**src/rtl/calc_pkg.sv**
```systemverilog
// Shared calculator definitions: operand width, invalid-divisor encodings and
// the dividend rebuilder's state encoding.
package calc_pkg;

    localparam int CALC_W = 3;

    localparam logic [CALC_W-1:0] DIV_ZERO    = 3'b000;
    localparam logic [CALC_W-1:0] DIV_NEG_MIN = 3'b100;

    typedef enum logic [1:0] {
        IDLE = 2'd0,
        MUL  = 2'd1,
        ADD  = 2'd2,
        DONE = 2'd3
    } rb_state_t;

endpackage

```
**src/rtl/dividend_rebuilder.sv**
```systemverilog
// Rebuilds A = Q*B + R with a W-cycle shift-add multiply followed by one add
// cycle; flags follow the remainder unit's SF/ZF/DZF conventions plus OVF/RVF.
module dividend_rebuilder
    import calc_pkg::*;
#(
    parameter int W = CALC_W
) (
    input  logic           clk,
    input  logic           rst_n,
    input  logic           start,
    input  logic [W-1:0]   Q,
    input  logic [W-1:0]   B,
    input  logic [W-1:0]   R,
    output logic           busy,
    output logic           done,
    output logic [2*W-1:0] A,
    output logic           SF,
    output logic           ZF,
    output logic           DZF,
    output logic           OVF,
    output logic           RVF
);

    localparam int AW = 2 * W;
    localparam int CW = (W > 1) ? $clog2(W) : 1;

    // At the calculator width the invalid divisors come from the shared package.
    localparam logic [W-1:0] INV_ZERO = '0;
    localparam logic [W-1:0] INV_NMIN = (W == CALC_W) ? W'(DIV_NEG_MIN | DIV_ZERO)
                                                      : {1'b1, {(W-1){1'b0}}};

    rb_state_t       state, state_n;
    logic [CW-1:0]   cnt, cnt_n;
    logic [W-1:0]    q_r, q_n;
    logic [W-1:0]    b_r, b_n;
    logic [W-1:0]    r_r, r_n;
    logic [AW-1:0]   acc, acc_n;
    logic [AW-1:0]   sum;
    logic            busy_n, done_n;
    logic [AW-1:0]   a_n;
    logic            sf_n, zf_n, dzf_n, ovf_n, rvf_n;

    always_comb begin
        state_n = state;
        cnt_n   = cnt;
        q_n     = q_r;
        b_n     = b_r;
        r_n     = r_r;
        acc_n   = acc;
        sum     = acc + AW'(r_r);
        busy_n  = busy;
        done_n  = 1'b0;
        a_n     = A;
        sf_n    = SF;
        zf_n    = ZF;
        dzf_n   = DZF;
        ovf_n   = OVF;
        rvf_n   = RVF;

        case (state)
            IDLE: begin
                if (start) begin
                    q_n = Q;
                    b_n = B;
                    r_n = R;
                    if (B == INV_ZERO || B == INV_NMIN) begin
                        state_n = DONE;
                        done_n  = 1'b1;
                        busy_n  = 1'b0;
                        a_n     = '0;
                        sf_n    = 1'b0;
                        zf_n    = 1'b0;
                        dzf_n   = 1'b1;
                        ovf_n   = 1'b0;
                        rvf_n   = 1'b0;
                    end else begin
                        state_n = MUL;
                        busy_n  = 1'b1;
                        acc_n   = '0;
                        cnt_n   = '0;
                    end
                end
            end
            MUL: begin
                if (q_r[cnt])
                    acc_n = acc + (AW'(b_r) << cnt);
                cnt_n = cnt + 1'b1;
                if (cnt == CW'(W - 1))
                    state_n = ADD;
            end
            ADD: begin
                acc_n   = sum;
                state_n = DONE;
                done_n  = 1'b1;
                busy_n  = 1'b0;
                a_n     = sum;
                sf_n    = sum[W-1];
                zf_n    = (sum == '0);
                dzf_n   = 1'b0;
                ovf_n   = |sum[AW-1:W];
                rvf_n   = (r_r >= b_r);
            end
            DONE: begin
                state_n = IDLE;
            end
            default: begin
                state_n = IDLE;
            end
        endcase
    end

    always_ff @(posedge clk) begin
        if (!rst_n) begin
            state <= IDLE;
            cnt   <= '0;
            q_r   <= '0;
            b_r   <= '0;
            r_r   <= '0;
            acc   <= '0;
            busy  <= 1'b0;
            done  <= 1'b0;
            A     <= '0;
            SF    <= 1'b0;
            ZF    <= 1'b0;
            DZF   <= 1'b0;
            OVF   <= 1'b0;
            RVF   <= 1'b0;
        end else begin
            state <= state_n;
            cnt   <= cnt_n;
            q_r   <= q_n;
            b_r   <= b_n;
            r_r   <= r_n;
            acc   <= acc_n;
            busy  <= busy_n;
            done  <= done_n;
            A     <= a_n;
            SF    <= sf_n;
            ZF    <= zf_n;
            DZF   <= dzf_n;
            OVF   <= ovf_n;
            RVF   <= rvf_n;
        end
    end

endmodule
```
**config.mk**
```make
export PLATFORM = asap7
export DESIGN_NAME = dividend_rebuilder
export DESIGN_NICKNAME = d
export VERILOG_FILES = /design/src/rtl/calc_pkg.sv /design/src/rtl/dividend_rebuilder.sv
export SDC_FILE = /design/constraint.sdc
export NUM_CORES = 1
export LEC_CHECK = 0
export ABC_AREA = 1
export BUFFER_PORTS_ARGS = -buffer_cell BUFx4_ASAP7_75t_R
export CORE_AREA = 1 1 8.9 9.1
export CORNER = BC
export CTS_CLUSTER_DIAMETER = 10
export CTS_CLUSTER_SIZE = 20
export DETAILED_ROUTE_END_ITERATION = 6
export DIE_AREA = 0 0 9.9 10.1
export GPL_TIMING_DRIVEN = 0
export PLACE_DENSITY = 0.7
export REMOVE_ABC_BUFFERS = 1
export SLEW_MARGIN = 20
export SYNTH_ARGS = -nofsm -noshare
export SYNTH_HDL_FRONTEND = slang
export SYNTH_SLANG_ARGS = --single-unit
```
**constraint.sdc**
```tcl
# times in ps, capacitances in fF
create_clock -name clk -period 320 [get_ports clk]
set_input_delay 16 -clock clk [delete_from_list [all_inputs] [get_ports clk]]
set_output_delay 16 -clock clk [all_outputs]
set_load 10 [all_outputs]
```
**asap7_excerpts/config.mk**
```make
# From asap7/config.mk (excerpt)
# A value set with ?= is a default, which the design's own settings replace.
export DONT_USE_CELLS          = *x1p*_ASAP7* *xp*_ASAP7*
export DONT_USE_CELLS          += SDF* ICG*
export PLACE_DENSITY ?= 0.60
export MIN_ROUTING_LAYER       ?= M2
export MIN_CLK_ROUTING_LAYER   ?= M4
export MAX_ROUTING_LAYER       ?= M7
```
**asap7_excerpts/tech.lef**
```lef
# From asap7/lef/asap7_tech_1x_201209.lef (excerpt)
LAYER M1
  TYPE ROUTING ;
  DIRECTION VERTICAL ;
  PITCH 0.036 ;
  WIDTH 0.018 ;
END M1
LAYER M2
  TYPE ROUTING ;
  DIRECTION HORIZONTAL ;
  WIDTH 0.018 ;
  PITCH 0.045 0.036 ;
END M2
LAYER M3
  TYPE ROUTING ;
  DIRECTION VERTICAL ;
  PITCH 0.036 ;
  WIDTH 0.018 ;
END M3
LAYER M4
  TYPE ROUTING ;
  DIRECTION HORIZONTAL ;
  PITCH 0.048 ;
  WIDTH 0.024 ;
END M4
LAYER M5
  TYPE ROUTING ;
  DIRECTION VERTICAL ;
  PITCH 0.048 ;
  WIDTH 0.024 ;
END M5
LAYER M6
  TYPE ROUTING ;
  DIRECTION HORIZONTAL ;
  PITCH 0.064 ;
  WIDTH 0.032 ;
END M6
LAYER M7
  TYPE ROUTING ;
  DIRECTION VERTICAL ;
  PITCH 0.064 ;
  WIDTH 0.032 ;
  TYPE ROUTING ;
  DIRECTION VERTICAL ;
END M7
# From asap7/lef/asap7sc7p5t_28_R_1x_220121a.lef (excerpt)
SITE asap7sc7p5t
  CLASS CORE ;
  SIZE 0.054 BY 0.270 ;
END asap7sc7p5t
```
**asap7_excerpts/setRC.tcl**
```tcl
# From asap7/setRC.tcl (excerpt)
# kohm/um and fF/um, for estimates until the routed wires are extracted.
set_layer_rc -layer M2 -resistance 4.62311E-02 -capacitance 1.84542E-01
set_layer_rc -layer M3 -resistance 3.63251E-02 -capacitance 1.53955E-01
set_layer_rc -layer M4 -resistance 2.03083E-02 -capacitance 1.89434E-01
set_layer_rc -layer M5 -resistance 1.93005E-02 -capacitance 1.71593E-01
set_layer_rc -layer M6 -resistance 1.18619E-02 -capacitance 1.76146E-01
set_layer_rc -layer M7 -resistance 1.25311E-02 -capacitance 1.47030E-01
set_wire_rc -signal -resistance 3.23151E-02 -capacitance 1.73323E-01
set_wire_rc -clock -resistance 5.13971E-02 -capacitance 1.44549E-01
```
**asap7_excerpts/cells.lib**
```liberty
/* Parts of the Liberty data used for synthesis and timing (excerpt, values as in the source). It
   holds, for a selection of cell families, the type with the most instances after synthesis of run
   1. Some cells of the worst setup path after synthesis of run 1 are included. Delay tables are
   given for some arcs of that path, cut to the rows and columns near its slews and loads. Where
   several tables fit an arc's edges, the slowest sets its delay; tables that set no delay on this
   path are left out. All files have the units and conditions of the first. Everything else is left
   out. */
/* asap7/lib/NLDM/asap7sc7p5t_INVBUF_RVT_FF_nldm_220122.lib.gz */
library (asap7sc7p5t_INVBUF_RVT_FF_nldm_211120) {
  delay_model : table_lookup;
  capacitive_load_unit (1,ff);
  leakage_power_unit : "1pW";
  time_unit : "1ps";
  voltage_unit : "1V";
  nom_temperature : 0;
  nom_voltage : 0.77;
  operating_conditions (PVT_0P77V_0C) {
    process : 1;
    temperature : 0;
    voltage : 0.77;
  }
  lu_table_template (delay_template_7x7_x1) {
    variable_1 : input_net_transition;
    variable_2 : total_output_net_capacitance;
  }
  cell (INVx1_ASAP7_75t_R) {
    area : 0.04374;
    leakage_power () {
      value : 32.6162;
    }
    pin (Y) {
      direction : output;
      function : "!A";
      max_capacitance : 46.08;
      timing () {
        related_pin : "A";
        timing_sense : negative_unate;
        timing_type : combinational;
        cell_fall (delay_template_7x7_x1) {
          index_1 ("20, 40, 80, 160");
          index_2 ("1.44, 2.88, 5.76");
          values ( \
            "10.1602, 14.3589, 21.2492", \
            "13.0167, 18.6943, 27.2499", \
            "16.525, 24.021, 35.6269", \
            "20.6049, 30.6629, 45.8437" \
          );
        }
      }
    }
    pin (A) {
      direction : input;
      capacitance : 0.683716;
    }
  }
}
/* asap7/lib/NLDM/asap7sc7p5t_OA_RVT_FF_nldm_211120.lib.gz */
library (asap7sc7p5t_OA_RVT_FF_nldm_211120) {
  lu_table_template (delay_template_7x7_x1) {
    variable_1 : input_net_transition;
    variable_2 : total_output_net_capacitance;
  }
  cell (OA21x2_ASAP7_75t_R) {
    area : 0.10206;
    pin (Y) {
      direction : output;
      function : "(A1 * B) + (A2 * B)";
      max_capacitance : 92.16;
      timing () {
        related_pin : "A2";
        timing_sense : positive_unate;
        timing_type : combinational;
        cell_rise (delay_template_7x7_x1) {
          index_1 ("5, 10");
          index_2 ("1.44, 2.88, 5.76");
          values ( \
            "15.2143, 17.7537, 22.1247", \
            "16.5926, 19.1316, 23.4977" \
          );
        }
      }
    }
    pin (A1) {
      direction : input;
      capacitance : 0.618357;
    }
    pin (A2) {
      direction : input;
      capacitance : 0.64849;
    }
    pin (B) {
      direction : input;
      capacitance : 0.636321;
    }
  }
}
/* asap7/lib/NLDM/asap7sc7p5t_SIMPLE_RVT_FF_nldm_211120.lib.gz */
library (asap7sc7p5t_SIMPLE_RVT_FF_nldm_250407) {
  lu_table_template (delay_template_7x7) {
    variable_1 : input_net_transition;
    variable_2 : total_output_net_capacitance;
  }
  cell (AND2x2_ASAP7_75t_R) {
    area : 0.08748;
    pin (Y) {
      direction : output;
      function : "(A * B)";
      max_capacitance : 92.16;
      timing () {
        related_pin : "A";
        timing_sense : positive_unate;
        timing_type : combinational;
        cell_rise (delay_template_7x7) {
          index_1 ("5, 10");
          index_2 ("1.44, 2.88, 5.76");
          values ( \
            "14.6598, 17.17, 21.5001", \
            "15.6383, 18.1461, 22.4705" \
          );
        }
      }
    }
    pin (A) {
      direction : input;
      capacitance : 0.565527;
    }
    pin (B) {
      direction : input;
      capacitance : 0.577011;
    }
  }
  cell (FAx1_ASAP7_75t_R) {
    area : 0.20412;
    pin (CON) {
      direction : output;
      function : "(!A * !B) + (!A * !CI) + (!B * !CI)";
      max_capacitance : 46.08;
      timing () {
        related_pin : "CI";
        timing_sense : negative_unate;
        timing_type : combinational;
        when : "(!A * B)";
        cell_rise (delay_template_7x7) {
          index_1 ("10, 20, 40");
          index_2 ("2.88, 5.76");
          values ( \
            "26.4331, 41.4159", \
            "29.5052, 44.5427", \
            "35.8551, 50.8996" \
          );
        }
      }
    }
    pin (SN) {
      direction : output;
      function : "(A * B * !CI) + (A * !B * CI) + (!A * B * CI) + (!A * !B * !CI)";
      max_capacitance : 46.08;
    }
    pin (A) {
      direction : input;
      capacitance : 2.04328;
    }
    pin (B) {
      direction : input;
      capacitance : 2.24198;
    }
    pin (CI) {
      direction : input;
      capacitance : 1.65129;
    }
  }
  cell (NAND2x1_ASAP7_75t_R) {
    area : 0.08748;
    cell_leakage_power : 73.0228;
    leakage_power () {
      value : 73.0228;
    }
    pin (Y) {
      direction : output;
      function : "(!A) + (!B)";
      max_capacitance : 46.08;
    }
    pin (A) {
      direction : input;
      capacitance : 1.07898;
    }
    pin (B) {
      direction : input;
      capacitance : 1.08055;
    }
  }
  cell (NOR2x1_ASAP7_75t_R) {
    area : 0.08748;
    cell_leakage_power : 45.8729;
    leakage_power () {
      value : 45.8729;
    }
    pin (Y) {
      direction : output;
      function : "(!A * !B)";
      max_capacitance : 46.08;
    }
    pin (A) {
      direction : input;
      capacitance : 1.08944;
    }
    pin (B) {
      direction : input;
      capacitance : 1.10419;
    }
  }
}
/* asap7/lib/NLDM/asap7sc7p5t_SEQ_RVT_FF_nldm_220123.lib */
library (asap7sc7p5t_SEQ_RVT_FF_nldm_220123) {
  cell (DFFHQNx1_ASAP7_75t_R) {
    area : 0.2916;
    leakage_power () {
      value : 150.698;
    }
    pin (QN) {
      direction : output;
      function : "IQN";
      max_capacitance : 46.08;
    }
    pin (CLK) {
      direction : input;
      capacitance : 0.52201;
    }
    pin (D) {
      direction : input;
      capacitance : 0.62135;
    }
    ff (IQN,IQNN) {
      clocked_on : "CLK";
      next_state : "!D";
    }
  }
}
```
# Use of the excerpt's cells after synthesis of run 1
# synth_cells_by_type
cell_type	n	area_um2
INVx1	48	2.100
DFFHQNx1	31	9.040
NOR2x1	31	2.712
NAND2x1	23	2.012
AND2x2	12	1.050
OA21x2	11	1.123
FAx1	4	0.816
types not in the excerpt (23)	97	11.066
all cells	257	29.918

# Slew, load and delay along the worst setup path after synthesis of run 1
# No wires, ideal clock.
# synth_launch
path_type	register -> register
launch_clock_arrival_ps	0.0
# synth_arcs
cell_type	arc	edges	in_slew_ps	load_fF	cell_delay_ps	t_out_ps
DFFHQNx1	CLK -> QN	rise -> rise	0.0	6.38	51.8	51.8
INVx1	A -> Y	rise -> fall	45.5	4.53	24.6	76.4
FAx1	B -> CON	fall -> rise	31.3	0.68	22.0	98.4
INVx1	A -> Y	rise -> fall	28.4	1.65	12.1	110.4
FAx1	CI -> CON	fall -> rise	14.7	3.26	29.9	140.3
NOR2x1	B -> Y	rise -> fall	52.7	0.55	11.2	151.6
AND2x2	A -> Y	fall -> fall	13.3	1.68	18.0	169.5
XOR2x2	A -> Y	fall -> rise	7.9	1.72	24.9	194.4
OA21x2	A2 -> Y	rise -> rise	9.9	0.63	15.1	209.5
AO21x1	B -> Y	rise -> rise	6.8	0.57	10.4	219.9
AND2x2	A -> Y	rise -> rise	8.0	0.62	13.8	233.8
# synth_capture
t_arrival_ps	233.8
required_time_ps	305.0
slack_ps	71.2

==> summary.txt, run 1 <==
STA
  – Final Hold Fails: 0
  – Max Clk Rate: 3540 MHz
  – Skew final: 3.30 ps
  – Final Cycle Share: 88.2%
  – Setup TNS: 0 ps
  – RSZ-0062 raised after global routing: false
  – Actual slew at the worst max-slew pin: 98.9 ps
  – Headroom to the max-slew limit: 69.1%
  – Final Max Slew Viols: 0
  – Post-layout minimum cycle time: 282 ps
  – Number of setup violations in the final report: 0

Final layout
  – Share of layout cells above drive strength 1: 27.8%
  – Nets: 297
  – N_diodes: 0
  – Most frequent cells in the layout: INVx1 (48), DFFHQNx1 (31), NOR2x1 (31)
  – Area growth from synthesis to layout: 14.0%
  – Commonest non-fill, non-tap cell in the layout: INVx1

Synth
  – #FFs+latches synth: 31
  – Ys Warns: 1
  – Register area share after synthesis: 30.2%
  – Yosys cell types: 30
  – Dominant synthesized flop cell: DFFHQNx1
  – Gate count of the mapped netlist: 257
  – Async S/R FF share, synth: 0%
  – Mean post-synth cell area: 0.116 µm²
  – Post-Syn Area: 29.9 µm²

Power
  – Max VDD drop: 2890 µV
  – Total Power: 0.000473 W
  – Internal power: 0.000293 W
  – Clock power frac: 21.1%
  – Leakage: 21.1 nW
  – Logic pwr share: 37.9%
  – Sw Share: 38.0%
  – Reported net switching power: 0.000180 W
  – Register share of total power: 41.0%
  – Cell Pwr Density: 13,900 nW/µm²

Routing
  – Antenna viol nets, final: 0
  – Iter 0 DRT Violations: 8
  – Drt pass-1 iters: 2
  – # DRC: 0
  – Routed WL per cell: 1.48 µm
  – Vias per cell: 6.01
  – Via count: 2,038
  – Final WL: 501 µm

Setup path
  – CP Capture Type: flip-flop
  – R2r startpoint: cnt[0]
  – Setup crit start: cnt[0]
  – Worst path required time: 349 ps
  – Setup Crit Path Kind: flip-flop to flip-flop
  – Critical Path Source Type: flip-flop
  – FF-to-FF path depth: 9
  – Crit-path max FO: 11
  – Arr. time, crit path: 312 ps

Hold path
  – Min-Delay Startpoint: rst_n
  – Type of the worst min-delay path: primary input to flip-flop
  – Hold Crit Depth: 2

Clock network
  – Post-CTS setup repair buffer count: 0
  – Clk root buf: BUFx2
  – Clk buf depth: 2
  – Clock Latency Late Sink: 37 ps
  – Worst-path clk slew: 21 ps
  – # hold bufs at CTS: 0
  – CTS buffer count: 5
  – Max H-tree Level: 2
  – TritonCTS clock tree: done
  – Clock Sinks: 31
  – CTS resizes: 0

GRT
  – Largest net degree at the start of global routing: 24
  – Gr ovfl total: 0
  – Gr usage total: 6.72%
  – First-pass GRT wire length: 860 µm
  – Vias in the first global route: 1,993

Flow run
  – # Max-Cap Violations: 0

Run status
  – Status: completed

Die
  – Die Y: 10.1 µm
  – Initial core utilization: 48.8%
  – Die width: 9.90 µm
  – Core area: 61.3 µm²
  – Die ar.: 100 µm²
  – # IOs: 25
  – Row count: 29

Placement
  – Hpwl dp: 413 µm
  – RD Place Congestion: 0.505
  – Number of buffers added on ports: 24
## path summary, 6_finish.rpt
kind	endpoint	slack, ps
worst max-delay path	acc[3]	38
worst min register to register	A[0]	45
worst max register to register	acc[3]	38
worst min-delay path	q_r[2]	8
## through the flow
stage,util [%],hold WS (ps),cell area [µm²],setup WS (ps),instances
after floorplan,-,16.2,29.3,53.2,250
after CTS,55.6,8.30,34.1,38.2,339
after detailed placement,54.5,45.2,33.4,36.2,332
after global placement,54.5,44.9,33.4,36.9,332
final,55.6,7.86,34.1,37.6,339
after global routing,55.6,6.77,34.1,26.7,339
## power groups by stage
stage / logic (W) / clock network, W / registers, W
CTS: 0.000180 / 0.000100 / 0.000194
global placement: 0.000179 / 0 / 0.000200
global route: 0.000188 / 0.000104 / 0.000196
detailed placement: 0.000180 / 0 / 0.000200
finish: 0.000179 / 0.0000997 / 0.000194
floorplan: 0.000155 / 0 / 0.000198
## sequential cells by signal, indices dropped and copies added, names as in the netlist, 2 cells and up
signal and cells:
cnt 2, r_r 3, state 2, A 5, q_r 3, acc 6
b_r 3
## cell families (layout without fill, tap and decap cells)
logic type                 count (synthesis)  in the layout  synth area share [%]
and+or+nand+nor                           88             88                  28.4
AOI/OAI and AO/OA                         67             67                  24.6
buffers and inverters                     60             84                  10.4
DFF                                       31             31                  30.2
xor gates and xnor gates                   6              6                  3.22
adders and majority gates                  5              5                  3.17
## synth_stat cells, drive strengths merged (5+ instances only)
| cell type | n | area (µm²) |
|---|---|---|
| AND2 | 12 | 1.05 |
| AO21 | 16 | 1.40 |
| AOI21 | 15 | 1.75 |
| BUF | 7 | 0.656 |
| DFFHQN | 31 | 9.04 |
| INV | 53 | 2.45 |
| NAND2 | 24 | 2.16 |
| NAND3 | 6 | 0.962 |
| NOR2 | 34 | 3.15 |
| OA21 | 11 | 1.12 |
| OA211 | 7 | 0.816 |
| OAI21 | 12 | 1.40 |
| OR4 | 5 | 0.510 |
| XOR2 | 6 | 0.962 |
## final cells by class
type                    instances  area (µm²)
clock buffers                   7       0.714
fillers                       344        27.2
inverters                      53        2.45
multi-input cells             166        17.8
flip-flops and latches         31        9.04
well taps                      58        1.69
repair buffers                 24        2.45
## worst max-delay path, cell delays in order (launching register included)
cell	delay [ps]
DFFHQNx1	77
INVx2	39
NOR2x1	21
NAND2x1	18
AOI21x1	17
AOI21x1	19
FAx1	34
AO21x1	16
OA21x2	15
OA21x2	15
## layer usage
metal | wire length (µm) | vias to the layer above | global-route usage [%]
M6 | 0 | 0 | 0
M4 | 33 | 19 | 2.27
M3 | 251 | 81 | 14.0
M1 | - | 860 | -
M5 | 13 | 0 | 2.07
M7 | 0 | - | 0
M2 | 203 | 1078 | 14.3
(Power assumes the default switching activity.)
==> run 2, diff against run 1 <==
--- a/config.mk
+++ b/config.mk
@@ -5,14 +5,13 @@
 export SDC_FILE = /design/constraint.sdc
 export NUM_CORES = 1
 export LEC_CHECK = 0
-export ABC_AREA = 1
 export BUFFER_PORTS_ARGS = -buffer_cell BUFx4_ASAP7_75t_R
-export CORE_AREA = 1 1 8.9 9.1
+export CORE_AREA = 1 1 8.7 8.9
 export CORNER = BC
 export CTS_CLUSTER_DIAMETER = 10
 export CTS_CLUSTER_SIZE = 20
 export DETAILED_ROUTE_END_ITERATION = 6
-export DIE_AREA = 0 0 9.9 10.1
+export DIE_AREA = 0 0 9.7 9.9
 export GPL_TIMING_DRIVEN = 0
 export PLACE_DENSITY = 0.7
 export REMOVE_ABC_BUFFERS = 1
==> run 2 against run 1 <==
Net effect:
- critical path depth down 1
- die area down 4.0%
- hold slack worse by 5.7 ps
- synthesized area down 5.4%
- design area down 7.9%
- clock skew down 0.47 ps
- worst setup slack better by 19 ps
- routed wire length down 12%
- critical endpoint is now acc[4]
==> summary.txt, run 2 <==
Run status
  – Status: completed

Synth
  – Post-Syn Area: 28.3 µm² (-5.4%)
  – Dominant cell by count in the synthesized netlist: DFFHQNx1
  – Mean post-synth cell area: 0.127 µm² (+9.0%)
  – Yosys cell types: 35 (+17%)
  – Register area share after synthesis: 31.9% (+1.7 points)
  – Ys Warns: 1 (unchanged)
  – Synth top area cells: DFFHQNx1 (32%), NAND2x1 (7.1%), OA211x2 (6.6%)
  – Dominant synthesized flop cell: DFFHQNx1
  – Async S/R FF share, synth: 0% (unchanged)
  – #FFs+latches synth: 31 (unchanged)
  – Synth area leader: DFFHQNx1
  – Post-synth top cells: DFFHQNx1 (31), INVx1 (29), NAND2x1 (23)
  – Yosys top cell area share: 31.9% (+1.7 points)
  – Gate count of the mapped netlist: 223 (-13%)

GRT
  – First-pass GRT wire length: 747 µm (-13%)
  – Vias in the first global route: 1,705 (-14%)
  – Largest net degree at the start of global routing: 31 (+29%)
  – Gr usage total: 5.96% (-0.76 points)
  – Gr ovfl total: 0 (unchanged)

Clock network
  – Clk buf depth: 2 (unchanged)
  – Clock Sinks: 31 (unchanged)
  – Clk root buf: BUFx2
  – Clock Latency Late Sink: 37 ps (about the same)
  – Worst-path clk slew: 22 ps (about the same)
  – Max H-tree Level: 2 (unchanged)
  – CTS resizes: 0 (unchanged)
  – Post-CTS setup repair buffer count: 0 (unchanged)
  – TritonCTS clock tree: done
  – # hold bufs at CTS: 0 (unchanged)
  – CTS buffer count: 5 (unchanged)

Die
  – Die ar.: 96.0 µm² (-4.0%)
  – Core area: 58.0 µm² (-5.4%)
  – Initial core utilization: 48.8% (about the same)
  – Row count: 28 (-3.4%)
  – Die width: 9.70 µm (-2.0%)
  – Die Y: 9.90 µm (-2.0%)
  – # IOs: 25 (unchanged)

Setup path
  – CP Capture Type: flip-flop
  – Arr. time, crit path: 301 ps (-11 ps)
  – Crit-path max FO: 12 (+1)
  – Critical Path Source Type: flip-flop
  – Reg2reg setup slack: 56 ps (+19 ps)
  – FF-to-FF End: acc[4]
  – R2r startpoint: cnt[0]
  – FF-to-FF path depth: 8 (-1)
  – Setup Crit Path Kind: flip-flop to flip-flop
  – Worst path required time: 357 ps (+8 ps)

STA
  – Worst setup margin: 56.5 ps (+18.9 ps)
  – Final Max Slew Viols: 0 (unchanged)
  – RSZ-0062 raised after global routing: false
  – Post-layout minimum cycle time: 264 ps (-18.9 ps)
  – Setup TNS: 0 ps (unchanged)
  – Worst hold slack: 2.18 ps (-5.68 ps)
  – Max Clk Rate: 3790 MHz (+7.2%)
  – Headroom to the max-slew limit: 70.3% (+1.2 points)
  – Skew final: 2.83 ps (-0.473 ps)
  – Number of setup violations in the final report: 0 (unchanged)
  – Actual slew at the worst max-slew pin: 95.0 ps (-3.93 ps)
  – Final Cycle Share: 82.3% (-5.9 points)
  – Final Hold Fails: 0 (unchanged)

Power
  – Max VDD drop: 2390 µV (-17%)
  – Leakage: 19.7 nW (-6.7%)
  – Cell Pwr Density: 12,400 nW/µm² (-11%)

Final layout
  – Max FFs per register: 6 (unchanged)
  – Biggest register: acc
  – N_diodes: 0 (unchanged)
  – Commonest non-fill, non-tap cell in the layout: DFFHQNx1
  – Post-route design area: 31.4 µm² (-7.9%)
  – Area growth from synthesis to layout: 11.0%
  – Most frequent cells in the layout: DFFHQNx1 (31), INVx1 (29), BUFx4 (24)
  – Filler-free cell count of the finished design: 294 (-13%)
  – FILL cells: 316 (-8.1%)
  – Multi-input gate area: 16.2 µm² (-8.8%)
  – Share of layout cells above drive strength 1: 41.6% (+14 points)
  – Biggest regs: acc x6, A x5
  – Nets: 253 (-15%)
  – Sequential standard cell area: 9.04 µm² (unchanged)

Placement
  – Post-place setup slack: 51.0 ps (+14.8 ps)
  – Placed Area: 30.7 µm² (-7.9%)
  – Dpl cells: 286 (-14%)
  – RD Place Congestion: 0.520 (+3.1%)
  – Number of buffers added on ports: 24 (unchanged)
  – Hpwl dp: 325 µm (-21%)

Hold path
  – Type of the worst min-delay path: primary input to flip-flop
  – Hold Crit Depth: 2 (unchanged)
  – Min-Delay Startpoint: R[0]
  – Hold path endpoint: r_r[0]

Routing
  – Iter 0 DRT Violations: 36 (+28)
  – Drt pass-1 iters: 3 (+1)
  – Vias per cell: 6.24 (+3.8%)
  – Routed WL per cell: 1.49 µm (+1.0%)
  – Final WL: 439 µm (-12%)
  – # DRC: 0 (unchanged)
  – Antenna viol nets, final: 0 (unchanged)
  – Via count: 1,835 (-10%)

Flow run
  – # Max-Cap Violations: 0 (unchanged)
## run 2: report_power, final
group          internal, W   total, W  leakage [nW]  switching [W]
Sequential        0.000161   0.000182          5.04      0.0000208
Clock            0.0000399  0.0000911         0.435      0.0000512
Combinational    0.0000600   0.000115          14.2      0.0000553
## run 2: how the worst max path moves through the flow
stage	cells after the start	from	to	slack (ps)
final	8	cnt[0]	acc[4]	56
after floorplan	8	cnt[0]	acc[4]	59
after global placement	8	cnt[0]	acc[4]	51
after global routing	8	cnt[0]	acc[4]	48
after CTS	8	cnt[0]	acc[4]	56
after detailed placement	8	cnt[0]	acc[4]	51
## run 2: critical path, cell delays in order, from the launching register on
cell and delay, ps:
DFFHQNx1 76, AND2x2 31, AO21x2 21, OA22x2 22, MAJx3 29, FAx1 19, XNOR2x2 29, AO21x1 14
OA211x2 21
## run 2: through the flow
stage	total power, W	util (%)
CTS	0.000390	54.2
global placement	0.000302	53.0
global route	0.000399	54.2
floorplan	0.000283	-
finish	0.000388	54.2
detailed placement	0.000303	53.0
## run 2: layer usage
metal / vias to the layer above / part of all wire [%] / GRT usage (%) / routed length, µm
M4: 25 / 6.2 / 2.03 / 27
M1: 760 / - / - / -
M3: 65 / 47 / 12.0 / 208
M2: 985 / 43 / 12.8 / 187
M6: 0 / 0 / 0 / 0
M5: 0 / 3.4 / 2.24 / 15
M7: - / 0 / 0 / 0
## run 2: layout make-up
class	count	area share, %
multi-input combinational	145	51.6
inverter	30	4.50
clock buffer	8	2.13
timing repair buffer	24	7.80
tap	56	5.20
sequential	31	28.8
## run 2: kinds of logic after synthesis
| family | after synthesis | synth area share [%] |
|---|---|---|
| and+or+nand+nor | 71 | 22.7 |
| xor gates and xnor gates | 9 | 5.10 |
| AOI/OAI and AO/OA | 58 | 25.2 |
| DFF | 31 | 31.9 |
| buffers and inverters | 47 | 10.8 |
| adders and majority gates | 7 | 4.33 |
